--- config.mk ---
export PLATFORM = asap7
export DESIGN_NAME = issue_scoreboard
export DESIGN_NICKNAME = d
export VERILOG_FILES = /design/src/rtl/cesel_pkg.sv /design/src/rtl/issue_scoreboard.sv
export SDC_FILE = /design/constraint.sdc
export NUM_CORES = 1
export LEC_CHECK = 0
export ABC_AREA = 1
export BUFFER_PORTS_ARGS = -buffer_cell BUFx2_ASAP7_75t_R
export CELL_PAD_IN_SITES_DETAIL_PLACEMENT = 0
export CELL_PAD_IN_SITES_GLOBAL_PLACEMENT = 1
export CORE_ASPECT_RATIO = 0.5
export CORE_MARGIN = 2.5
export CORE_UTILIZATION = 40
export CORNER = BC
export CTS_BUF_LIST = BUFx4_ASAP7_75t_R BUFx8_ASAP7_75t_R
export DETAILED_ROUTE_END_ITERATION = 8
export HOLD_SLACK_MARGIN = 3.0
export PLACE_DENSITY = 0.78
export SLEW_MARGIN = 15
export SYNTH_ARGS = -nofsm -noshare
export SYNTH_HDL_FRONTEND = slang
export SYNTH_SLANG_ARGS = --single-unit
export TNS_END_PERCENT = 50
--- constraint.sdc ---
# times in ps, capacitances in fF
create_clock -name clock -period 348 [get_ports clock]
set_input_delay 69.6 -clock clock [delete_from_list [all_inputs] [get_ports clock]]
set_output_delay 69.6 -clock clock [all_outputs]
set_load 2 [all_outputs]
--- src/rtl/cesel_pkg.sv ---
`default_nettype none
// +------------------------------------------------------------------+
// | Package : cesel_pkg                                              |
// | Shared scheduler types: regfile width, FSM states, decoded op.   |
// | Revision: 1.0                                                    |
// +------------------------------------------------------------------+
package cesel_pkg;

  localparam int REGFILE_ADDR_BITS = 4;

  typedef enum logic [1:0] {
    RUN    = 2'd0,
    DRAIN  = 2'd1,
    HALTED = 2'd2
  } sched_state_e;

  // Field layout mirrors the decode stage outputs.
  typedef struct packed {
    logic [REGFILE_ADDR_BITS-1:0] read1_addr;
    logic [REGFILE_ADDR_BITS-1:0] read2_addr;
    logic [REGFILE_ADDR_BITS-1:0] write_addr;
    logic                         write_en;
    logic                         use_immediate;
    logic                         use_accumulate;
    logic                         halt;
  } decoded_op_t;

endpackage : cesel_pkg
`default_nettype wire

--- src/rtl/issue_scoreboard.sv ---
`default_nettype none
// +------------------------------------------------------------------+
// | Module  : issue_scoreboard                                       |
// | Stalls issue on RAW/WAW hazards or a full in-flight window and   |
// | drains outstanding writebacks on halt before parking.            |
// | Revision: 1.0                                                    |
// +------------------------------------------------------------------+
module issue_scoreboard
  import cesel_pkg::*;
#(
  parameter  int REGFILE_ADDR_BITS = cesel_pkg::REGFILE_ADDR_BITS,
  parameter  int MAX_INFLIGHT      = 4,
  localparam int INFLIGHT_BITS     = $clog2(MAX_INFLIGHT + 1)
) (
  input  logic                         clock,
  input  logic                         reset,
  input  logic                         in_valid,
  output logic                         in_ready,
  input  logic [REGFILE_ADDR_BITS-1:0] in_read1_addr,
  input  logic [REGFILE_ADDR_BITS-1:0] in_read2_addr,
  input  logic [REGFILE_ADDR_BITS-1:0] in_write_addr,
  input  logic                         in_write_en,
  input  logic                         in_use_immediate,
  input  logic                         in_use_accumulate,
  input  logic                         in_halt,
  output logic                         issue_valid,
  input  logic                         wb_valid,
  input  logic [REGFILE_ADDR_BITS-1:0] wb_addr,
  output logic [INFLIGHT_BITS-1:0]     inflight,
  output logic                         halted,
  output logic                         wb_error
);

  localparam int                     c_NUM_REGS = 2 ** REGFILE_ADDR_BITS;
  localparam logic [INFLIGHT_BITS-1:0] c_MAX    = INFLIGHT_BITS'(MAX_INFLIGHT);

  sched_state_e              r_state, w_state_next;
  logic [c_NUM_REGS-1:0]     r_pending, w_pending_next;
  logic [INFLIGHT_BITS-1:0]  r_inflight, w_inflight_next;
  logic                      r_wb_error, w_wb_error_next;

  logic w_raw, w_waw, w_full, w_accept, w_retire, w_wb_underflow;

  // Hazards look only at registered pending bits; a same-cycle wb does not bypass.
  always_comb begin
    w_raw    = (!in_use_immediate && (r_pending[in_read1_addr] || r_pending[in_read2_addr]))
             || (in_use_accumulate && r_pending[in_write_addr]);
    w_waw    = in_write_en && r_pending[in_write_addr];
    w_full   = (r_inflight == c_MAX);
    in_ready = (r_state == RUN) && (in_halt || !(w_raw || w_waw || w_full));
    w_accept = in_valid && in_ready;
    issue_valid = w_accept && !in_halt;
  end

  always_comb begin
    w_wb_underflow  = wb_valid && (r_inflight == '0);
    w_retire        = wb_valid && (r_inflight != '0);
    w_wb_error_next = r_wb_error || w_wb_underflow;

    w_inflight_next = r_inflight;
    if (issue_valid && !w_retire) begin
      w_inflight_next = r_inflight + 1'b1;
    end else if (!issue_valid && w_retire) begin
      w_inflight_next = r_inflight - 1'b1;
    end

    // WAW blocks issue, so a clear and a set never target the same bit.
    w_pending_next = r_pending;
    if (wb_valid) begin
      w_pending_next[wb_addr] = 1'b0;
    end
    if (issue_valid && in_write_en) begin
      w_pending_next[in_write_addr] = 1'b1;
    end

    w_state_next = r_state;
    case (r_state)
      RUN:     if (w_accept && in_halt) w_state_next = DRAIN;
      DRAIN:   if (w_inflight_next == '0) w_state_next = HALTED;
      HALTED:  w_state_next = HALTED;
      default: w_state_next = RUN;
    endcase
  end

  always_ff @(posedge clock) begin
    if (reset) begin
      r_state    <= RUN;
      r_pending  <= '0;
      r_inflight <= '0;
      r_wb_error <= 1'b0;
    end else begin
      r_state    <= w_state_next;
      r_pending  <= w_pending_next;
      r_inflight <= w_inflight_next;
      r_wb_error <= w_wb_error_next;
    end
  end

  assign inflight = r_inflight;
  assign halted   = (r_state == HALTED);
  assign wb_error = r_wb_error;

endmodule : issue_scoreboard
`default_nettype wire
==> results of run 1 <==
[kinds of logic after synthesis]
group,Yosys count
DFF,22
xor gates and xnor gates,1
buffers and inverters,68
and+or+nand+nor,120
AOI/OAI and AO/OA,101
[worst register-to-register path: stages, from the launching register on]
cell and delay (ps):
DFFHQNx1 54, INVx1 18, NAND2x1 13, AOI21x1 12
INVx1 10, AOI21x1 9, NAND2x1 11, NAND2x1 8
OAI21x1 17, NAND3x2 21, NAND2x2 15, NAND2x1 10
NAND3x1 15, NAND2x2 10, OAI21x1 14, AND2x4 15
[cell usage after synthesis (2+ instances only)]
master / n / area share
OA21x2: 4 / 0.012
AND2x2: 13 / 0.033
DFFHQNx1: 22 / 0.19
INVx3: 2 / 0.0043
BUFx4f: 3 / 0.010
NAND2x1: 19 / 0.049
NOR2x2: 4 / 0.017
AND2x4: 2 / 0.0086
BUFx6f: 4 / 0.017
AND3x1: 6 / 0.015
NAND3x1: 3 / 0.014
BUFx2: 2 / 0.0043
NOR2x1: 51 / 0.13
OR4x1: 16 / 0.048
BUFx3: 2 / 0.0051
AO21x1: 18 / 0.046
OAI21x1: 33 / 0.11
AOI21x1: 46 / 0.16
NAND2x2: 3 / 0.013
INVx2: 4 / 0.0069
BUFx12f: 2 / 0.015
INVx1: 47 / 0.060
[placed cells by master (no fill, tap or decap)]
master,n
NOR3x1,1
AND3x1,6
NOR2x2,4
AO21x1,18
AND2x2,13
BUFx3,4
XOR2x2,1
NAND3x1,3
NAND2x1,19
OR2x2,1
BUFx2,30
NOR2x1,51
AND2x4,2
NAND2x2,3
OR4x1,16
OAI21x1,33
OA21x2,4
INVx2,4
NAND3x2,1
INVx3,3
BUFx4,3
AOI21x1,46
DFFHQNx1,22
INVx5,1
INVx1,47
INVx11,1
[routing by layer]
layer | up-vias | GRT usage
M7 | - | 0
M4 | 15 | 0.0194
M5 | 0 | 0.0126
M3 | 144 | 0.0824
M1 | 1060 | -
M2 | 1357 | 0.0982
M6 | 0 | 0
[metrics by stage]
stage               hold WS, ps  power, uW  area, um^2
floorplan                  48.8        238        34.0
global placement           46.0        257        36.1
detailed placement         46.4        258        36.1
CTS                        47.0        312        36.5
global route               48.1        320        36.5
finish                     46.9        309        36.5
[area by class of cell]
class                      instances  area share
clock buffer                       3     0.00839
clock inverter                     1     0.00200
inverter                          55      0.0747
multi-input combinational        222       0.633
sequential                        22       0.176
tap                               46      0.0367
timing repair buffer              34      0.0695
[power groups by stage]
| stage | sequential, uW | clock (uW) | combinational, uW |
|---|---|---|---|
| 5_1_grt | 113 | 58.9 | 148 |
| 4_1_cts | 112 | 56.5 | 143 |
| 2_1_floorplan | 113 | 0 | 124 |
| 3_5_place_dp | 116 | 0 | 142 |
| 3_3_place_gp | 116 | 0 | 141 |
| 6_report | 112 | 55.4 | 141 |
[registers in the layout, summed over array words and instances (netlist names)]
signal     flops
r_pending     16
inflight       3
r_state        2
wb_error       1
[worst max path at each step]
stage,cells past startpoint,slack (ps),to
finish,11,30,in_ready
global route,12,23,in_ready
CTS,12,33,issue_valid
detailed placement,12,33,issue_valid
global placement,12,34,issue_valid
floorplan,16,72,r_state[1]
==> impl_metrics.json, run 1 <==
{
  "syn_nets": 336,
  "async_flop_share": 0,
  "status": "finished clean",
  "routed-wl-m4_um": 77,
  "clkPwrFrac": 0.179,
  "wirelength_um": 751,
  "die_h_um": 11.5,
  "crit_family": "buffers and inverters",
  "drt_iter0_markers": 71,
  "clk_pin_slew_ps": 19,
  "synth_flop_cell": "DFFHQNx1",
  "endpoint_kind": "output pin",
  "critPathRequiredTime_ps": 278,
  "cts_root_buf": "BUFx4",
  "switching_share": 0.423,
  "wl_per_cell_um": 1.96,
  "multi_input_area_um2": 23.1,
  "timing.setup.tns_ps": 0,
  "io_pins": 31,
  "top_layer": "M5",
  "min_period_ps": 318,
  "reg2reg_to": "r_state[1]",
  "numClockSinks": 22,
  "crit_type": "input pin to output pin",
  "synth_comb_area_leader": "simple AND/OR/NAND/NOR gates",
  "fin_skew_ps": 2.36,
  "maxCapViolCount": 0,
  "layout.nets": 362,
  "crit_arrival_ps": 248,
  "synth_xor_area_frac": 0.00471,
  "timing.final.crit_share": 0.913,
  "grt_max_degree": 21,
  "core_area_um2": 80.5,
  "r2r-start": "r_pending[15]",
  "drv_slew": 0,
  "synth_fa_ha_area_frac": 0,
  "power.internal_uw": 178,
  "max-slew-margin-rel": 0.707,
  "worst-path-max-fanout": 16,
  "dp.cells": 379,
  "nFillCells": 450,
  "port_buffers": 30,
  "p_per_area_mw_per_mm2": 8470,
  "critPathSlowestCell": "BUFx2",
  "via_count": 2576,
  "grt_pass1_vias": 2400,
  "grt_setup_unrepaired": "false",
  "m3WireLength_um": 340,
  "crit_chain": "BUFx2, INVx11, NOR2x1, OAI21x1, AOI21x1, NOR2x1, AND2x2, OAI21x1, NOR2x2, AO21x1, BUFx2",
  "die-area_um2": 208,
  "initial_core_util": 0.423,
  "grt_overflow": 0,
  "drtPass1Iterations": 4,
  "drive_above_1_share": 0.223,
  "m2_length_um": 301,
  "tightest_slew_ps": 93.6,
  "cts_setup_buffers": 0,
  "post-dp-hpwl_um": 634,
  "synth_seq_cells": 22,
  "setup_slack_ps": 30.4,
  "rows": 23,
  "worstHoldStart": "wb_error",
  "power.net_switching_uw": 131,
  "p_leak_uw": 0.0211,
  "utilization": 0.454,
  "cts_tree": "built",
  "final-setup-viol-count": 0,
  "grt_pass1_wl_um": 1190,
  "synth-compound-area-share": 0.329,
  "via_per_inst": 6.73,
  "hold_end": "wb_error",
  "seqPwrFrac": 0.364,
  "antenna_left": 0,
  "critPathBufInv": 3,
  "crit_start": "in_write_addr[0]",
  "r2r_cells": 15,
  "drc": 0,
  "ir_worst_vdd_v": 0.00260,
  "clockBufferDepth": 2,
  "cts_max_level": 1,
  "hold_depth": 2,
  "final_hold_viol_count": 0,
  "crit_path_max_incr_delay_ps": 34,
  "syn2layout_area_growth_pct": 7.28,
  "synthSimpleGateAreaFrac": 0.345,
  "dp_slack_ps": 33.1,
  "startpoint_type": "input pin",
  "synth.distinct_cells": 28,
  "hold_path_class": "flop to flop",
  "yosysSeqAreaShare": 0.189,
  "synth_area_um2": 34.0,
  "r2r_slack_ps": 89,
  "cts_resized": 0,
  "yosysWarnings": 1,
  "hold_buffers": 0,
  "die_w_um": 18.0,
  "fmax_ghz": 3.15,
  "seq_area_um2": 6.42,
  "synthCells": 312,
  "instances_no_fill": 383,
  "cts_buffers": 3,
  "diodes": 0,
  "grt_util_all_layers": 0.0438,
  "place.gp.congestion": 0.584,
  "comb_power_share": 0.457,
  "avgSynthCellArea_um2": 0.109,
  "insertion_delay_ps": 40
}
No activity file was read; power rests on OpenSTA's default activity.
==> run 2, diff against run 1 <==
- CORE_UTILIZATION: 40 -> 46
- PLACE_DENSITY: 0.78 -> 0.87
==> run 2 against run 1 <==
  * Register-to-register slack improved by 2 ps
  * Critical endpoint unchanged
  * Final area fell by 0.52%
  * Die area fell by 8.5%
==> impl_metrics.json, run 2 (synthesis results as in run 1) <==
{
  "worst-path-max-fanout": 16,
  "drv_slew": 0,
  "crit_arrival_ps": 247,
  "hold_depth": 2,
  "m3WireLength_um": 335,
  "drtPass1Iterations": 3,
  "drt_iter0_markers": 68,
  "min_period_ps": 317,
  "worstHoldStart": "wb_error",
  "wl_per_cell_um": 1.87,
  "critPathRequiredTime_ps": 278,
  "total_power_uw": 304,
  "grt_setup_unrepaired": "false",
  "insertion_delay_ps": 39,
  "r2r_slack_ps": 91,
  "comb_power_share": 0.465,
  "holdWs_ps": 47.2,
  "power.internal_uw": 177,
  "layout.nets": 362,
  "nFillCells": 390,
  "timing.setup.tns_ps": 0,
  "power.net_switching_uw": 127,
  "grt_pass1_wl_um": 1160,
  "hold_end": "wb_error",
  "place.gp.congestion": 0.562,
  "endpoint_kind": "output pin",
  "grt_util_all_layers": 0.0458,
  "via_count": 2568,
  "cts_root_buf": "BUFx4",
  "switching_share": 0.417,
  "largest-register": "r_pending",
  "final_cell_mix": "51 x NOR2x1, 47 x INVx1, 46 x AOI21x1",
  "die_h_um": 11.1,
  "largest_register_ff_count": 16,
  "fin_skew_ps": 2.20,
  "r2r_cells": 15,
  "via_per_inst": 6.79,
  "clkPwrFrac": 0.165,
  "numClockSinks": 22,
  "die-area_um2": 190,
  "ir_worst_vdd_v": 0.00319,
  "status": "finished clean",
  "cts_max_level": 1,
  "io_pins": 31,
  "grt_max_degree": 21,
  "maxCapViolCount": 0,
  "core_area_um2": 68.6,
  "startpoint_type": "input pin",
  "die_w_um": 17.2,
  "cts_setup_buffers": 0,
  "r2r-start": "r_pending[15]",
  "final-setup-viol-count": 0,
  "clockBufferDepth": 2,
  "cts_resized": 0,
  "syn2layout_area_growth_pct": 6.73,
  "port_buffers": 30,
  "tightest_slew_ps": 93.4,
  "clk_pin_slew_ps": 18,
  "routed-wl-m4_um": 70,
  "rows": 21,
  "utilization": 0.530,
  "initial_core_util": 0.496,
  "cts_buffers": 3,
  "drive_above_1_share": 0.220,
  "antenna_left": 0,
  "max-slew-margin-rel": 0.708,
  "hold_path_class": "flop to flop",
  "fmax_ghz": 3.16,
  "reg2reg_to": "r_state[1]",
  "post-dp-hpwl_um": 604,
  "grt_pass1_vias": 2485,
  "timing.final.crit_share": 0.911,
  "cts_tree": "built",
  "wirelength_um": 706,
  "drc": 0,
  "crit_type": "input pin to output pin",
  "diodes": 0,
  "m2_length_um": 273,
  "p_leak_uw": 0.0211,
  "p_per_area_mw_per_mm2": 8370,
  "grt_overflow": 0,
  "seqPwrFrac": 0.371,
  "final_hold_viol_count": 0,
  "hold_buffers": 0,
  "mostFrequentLayoutCell": "NOR2x1"
}
run 2: cell types whose count changed in the layout (fill, tap and decap cells not counted):
cell,before,now
INVx3,3,2
run 2: routing by layer:
layer	up-vias	share of wire	track usage
M1	1059	-	-
M2	1376	0.39	0.0987
M3	113	0.47	0.0915
M4	20	0.099	0.0197
M5	0	0.037	0.0114
M6	0	0	0
M7	-	0	0
run 2: final cells by class:
cell class | instances | area [um^2] | share of cell area
clock buffer | 3 | 0.306 | 0.00843
tap | 42 | 1.22 | 0.0337
timing repair buffer | 34 | 2.54 | 0.0699
sequential | 22 | 6.42 | 0.177
multi-input combinational | 222 | 23.1 | 0.636
inverter | 55 | 2.73 | 0.0751
run 2: worst max-delay path, cell delays in order:
cell	delay, ps
BUFx2	35
INVx11	16
NOR2x1	12
OAI21x1	9
AOI21x1	11
NOR2x1	13
AND2x2	18
OAI21x1	12
NOR2x2	14
AO21x1	18
BUFx2	16
run 2: how the worst max path moves through the flow:
stage	cells past startpoint	slack (ps)	from	to
after floorplan	16	72	in_read2_addr[1]	r_state[1]
after global placement	13	34	in_read2_addr[0]	issue_valid
after detailed placement	13	32	in_read2_addr[0]	issue_valid
after CTS	13	32	in_read2_addr[0]	issue_valid
after global routing	12	23	in_read2_addr[0]	in_ready
final	11	31	in_write_addr[0]	in_ready
run 2: power groups by stage:
| stage | clock [uW] | sequential (uW) | combinational, uW |
|---|---|---|---|
| finish | 50.1 | 113 | 141 |
| detailed placement | 0 | 116 | 141 |
| CTS | 50.7 | 113 | 142 |
| global route | 52.7 | 113 | 148 |
| global placement | 0 | 116 | 141 |
| floorplan | 0 | 113 | 124 |
run 2: through the flow:
step	instances	instance area (um^2)	setup WS (ps)
finish	378	36.3	31.1
global route	378	36.3	22.6
CTS	378	36.3	32.1
detailed placement	375	36.0	32.3
global placement	375	36.0	33.9
floorplan	312	34.0	71.7
==> run 3, diff against run 2 <==
==> constraint.sdc (replaced) <==
# times in ps, capacitances in fF
create_clock -name clock -period 348 [get_ports clock]
set_input_delay 17.4 -clock clock [delete_from_list [all_inputs] [get_ports clock]]
set_output_delay 17.4 -clock clock [all_outputs]
set_load 2 [all_outputs]
==> run 3 against run 2 <==
  * Non-clock buffer count shrank 2
  * Critical path type is now flop to flop
  * Register-to-register slack worse by 2 ps
  * Setup slack improved by 57 ps
  * Critical endpoint is now r_state[1]
  * Hold slack worse by 39 ps
  * Combinational power barely moved
  * Via count down 2.5%
  * Critical path depth grew 4
==> impl_metrics.json, run 3 (synthesis results as in run 1) <==
{
  "clkPwrFrac": 0.205,
  "r2r_slack_ps": 88,
  "via_per_inst": 6.64,
  "mostFrequentLayoutCell": "NOR2x1",
  "antenna_left": 0,
  "grt_overflow": 0,
  "grt_pass1_vias": 2416,
  "final_hold_viol_count": 0,
  "cts_resized": 0,
  "r2r_cells": 15,
  "wirelength_um": 724,
  "drv_slew": 0,
  "syn2layout_area_growth_pct": 6.64,
  "final_cell_mix": "51 x NOR2x1, 47 x INVx1, 46 x AOI21x1",
  "worstHoldStart": "wb_addr[1]",
  "clk_pin_slew_ps": 20,
  "port_buffers": 30,
  "power.internal_uw": 189,
  "ir_worst_vdd_v": 0.00344,
  "fmax_ghz": 3.85,
  "r2r-start": "r_pending[15]",
  "hold_path_class": "input pin to flop",
  "seqPwrFrac": 0.354,
  "timing.setup.tns_ps": 0,
  "dp_slack_ps": 80.6,
  "die-area_um2": 190,
  "status": "finished clean",
  "drive_above_1_share": 0.218,
  "io_pins": 31,
  "final-setup-viol-count": 0,
  "largest_register_ff_count": 16,
  "power.net_switching_uw": 129,
  "insertion_delay_ps": 40,
  "reg2reg_to": "r_state[1]",
  "timing.final.crit_share": 0.746,
  "p_leak_uw": 0.0211,
  "wl_per_cell_um": 1.92,
  "grt_pass1_wl_um": 1180,
  "startpoint_type": "flop",
  "cts_tree": "built",
  "endpoint_kind": "flop",
  "cts_root_buf": "BUFx4",
  "worst-path-max-fanout": 4,
  "max-slew-margin-rel": 0.694,
  "post-dp-hpwl_um": 608,
  "layout.nets": 360,
  "p_per_area_mw_per_mm2": 8770,
  "comb_power_share": 0.442,
  "drc": 0,
  "clockBufferDepth": 2,
  "cts_buffers": 3,
  "cts_setup_buffers": 0,
  "core_area_um2": 68.6,
  "setup_slack_ps": 88.4,
  "drt_iter0_markers": 42,
  "diodes": 0,
  "initial_core_util": 0.496,
  "crit_arrival_ps": 293,
  "rows": 21,
  "hold_buffers": 2,
  "tightest_slew_ps": 97.8,
  "holdWs_ps": 7.84,
  "die_w_um": 17.2,
  "switching_share": 0.405,
  "drtPass1Iterations": 3,
  "via_count": 2503,
  "hold_end": "r_pending[1]",
  "fin_skew_ps": 2.65,
  "utilization": 0.529,
  "min_period_ps": 260,
  "numClockSinks": 22,
  "maxCapViolCount": 0,
  "grt_max_degree": 21,
  "die_h_um": 11.1,
  "place.gp.congestion": 0.551,
  "largest-register": "r_pending",
  "grt_util_all_layers": 0.0466,
  "hold_depth": 4,
  "cts_max_level": 1,
  "grt_setup_unrepaired": "false",
  "crit_type": "flop to flop",
  "critPathRequiredTime_ps": 381
}
-- run 3: cell count changes in the layout (fill, tap and decap cells not counted), sizes merged --
cell / previous run / this run
BUF: 37 / 36
-- run 3: worst max-delay path, stage by stage (launching register included) --
cell and delay, ps:
DFFHQNx1 56, INVx1 17, NAND2x1 13, AOI21x1 13
INVx1 10, AOI21x1 9, NAND2x1 11, NAND2x1 8
OAI21x1 16, NAND3x2 19, NOR2x2 13, NOR2x1 10
AOI21x1 16, NAND2x1 9, OAI21x1 13, AND2x4 15
-- run 3: worst max path at each step --
| stage | start | end | cells past startpoint |
|---|---|---|---|
| final | r_pending[15] | r_state[1] | 15 |
| after global routing | r_pending[15] | r_state[1] | 15 |
| after CTS | r_pending[15] | r_state[1] | 15 |
| after detailed placement | in_write_addr[0] | r_state[1] | 15 |
| after global placement | in_write_addr[0] | r_state[1] | 15 |
| after floorplan | r_pending[15] | r_state[1] | 15 |
-- run 3: cell type report --
type	count	area (um^2)
Fill cell	399	32.3
Multi-Input combinational cell	222	23.1
Sequential cell	22	6.42
Clock buffer	4	0.481
Inverter	55	2.73
Tap cell	42	1.22
Timing Repair Buffer	32	2.33
-- run 3: power groups by stage --
stage / clock, uW / combinational (uW) / sequential [uW]
finish: 65.1 / 141 / 113
detailed placement: 0 / 140 / 116
global placement: 0 / 139 / 116
CTS: 65.2 / 141 / 113
floorplan: 0 / 124 / 113
global route: 68.5 / 147 / 113
-- run 3: stage by stage --
step,cell area (um^2),power (uW),std cells
3_3_place_gp,35.7,255,371
3_5_place_dp,35.7,257,371
5_1_grt,36.3,328,377
6_report,36.3,318,377
4_1_cts,36.3,319,377
2_1_floorplan,34.0,238,312
-- run 3: routing by layer --
metal	wire (um)	share of wire	up-vias	track usage
M7	0	0	-	0
M6	0	0	0	0
M5	22	0.030	0	0.0101
M4	72	0.099	18	0.0211
M3	351	0.48	106	0.0935
M2	278	0.38	1323	0.101
M1	-	-	1056	-
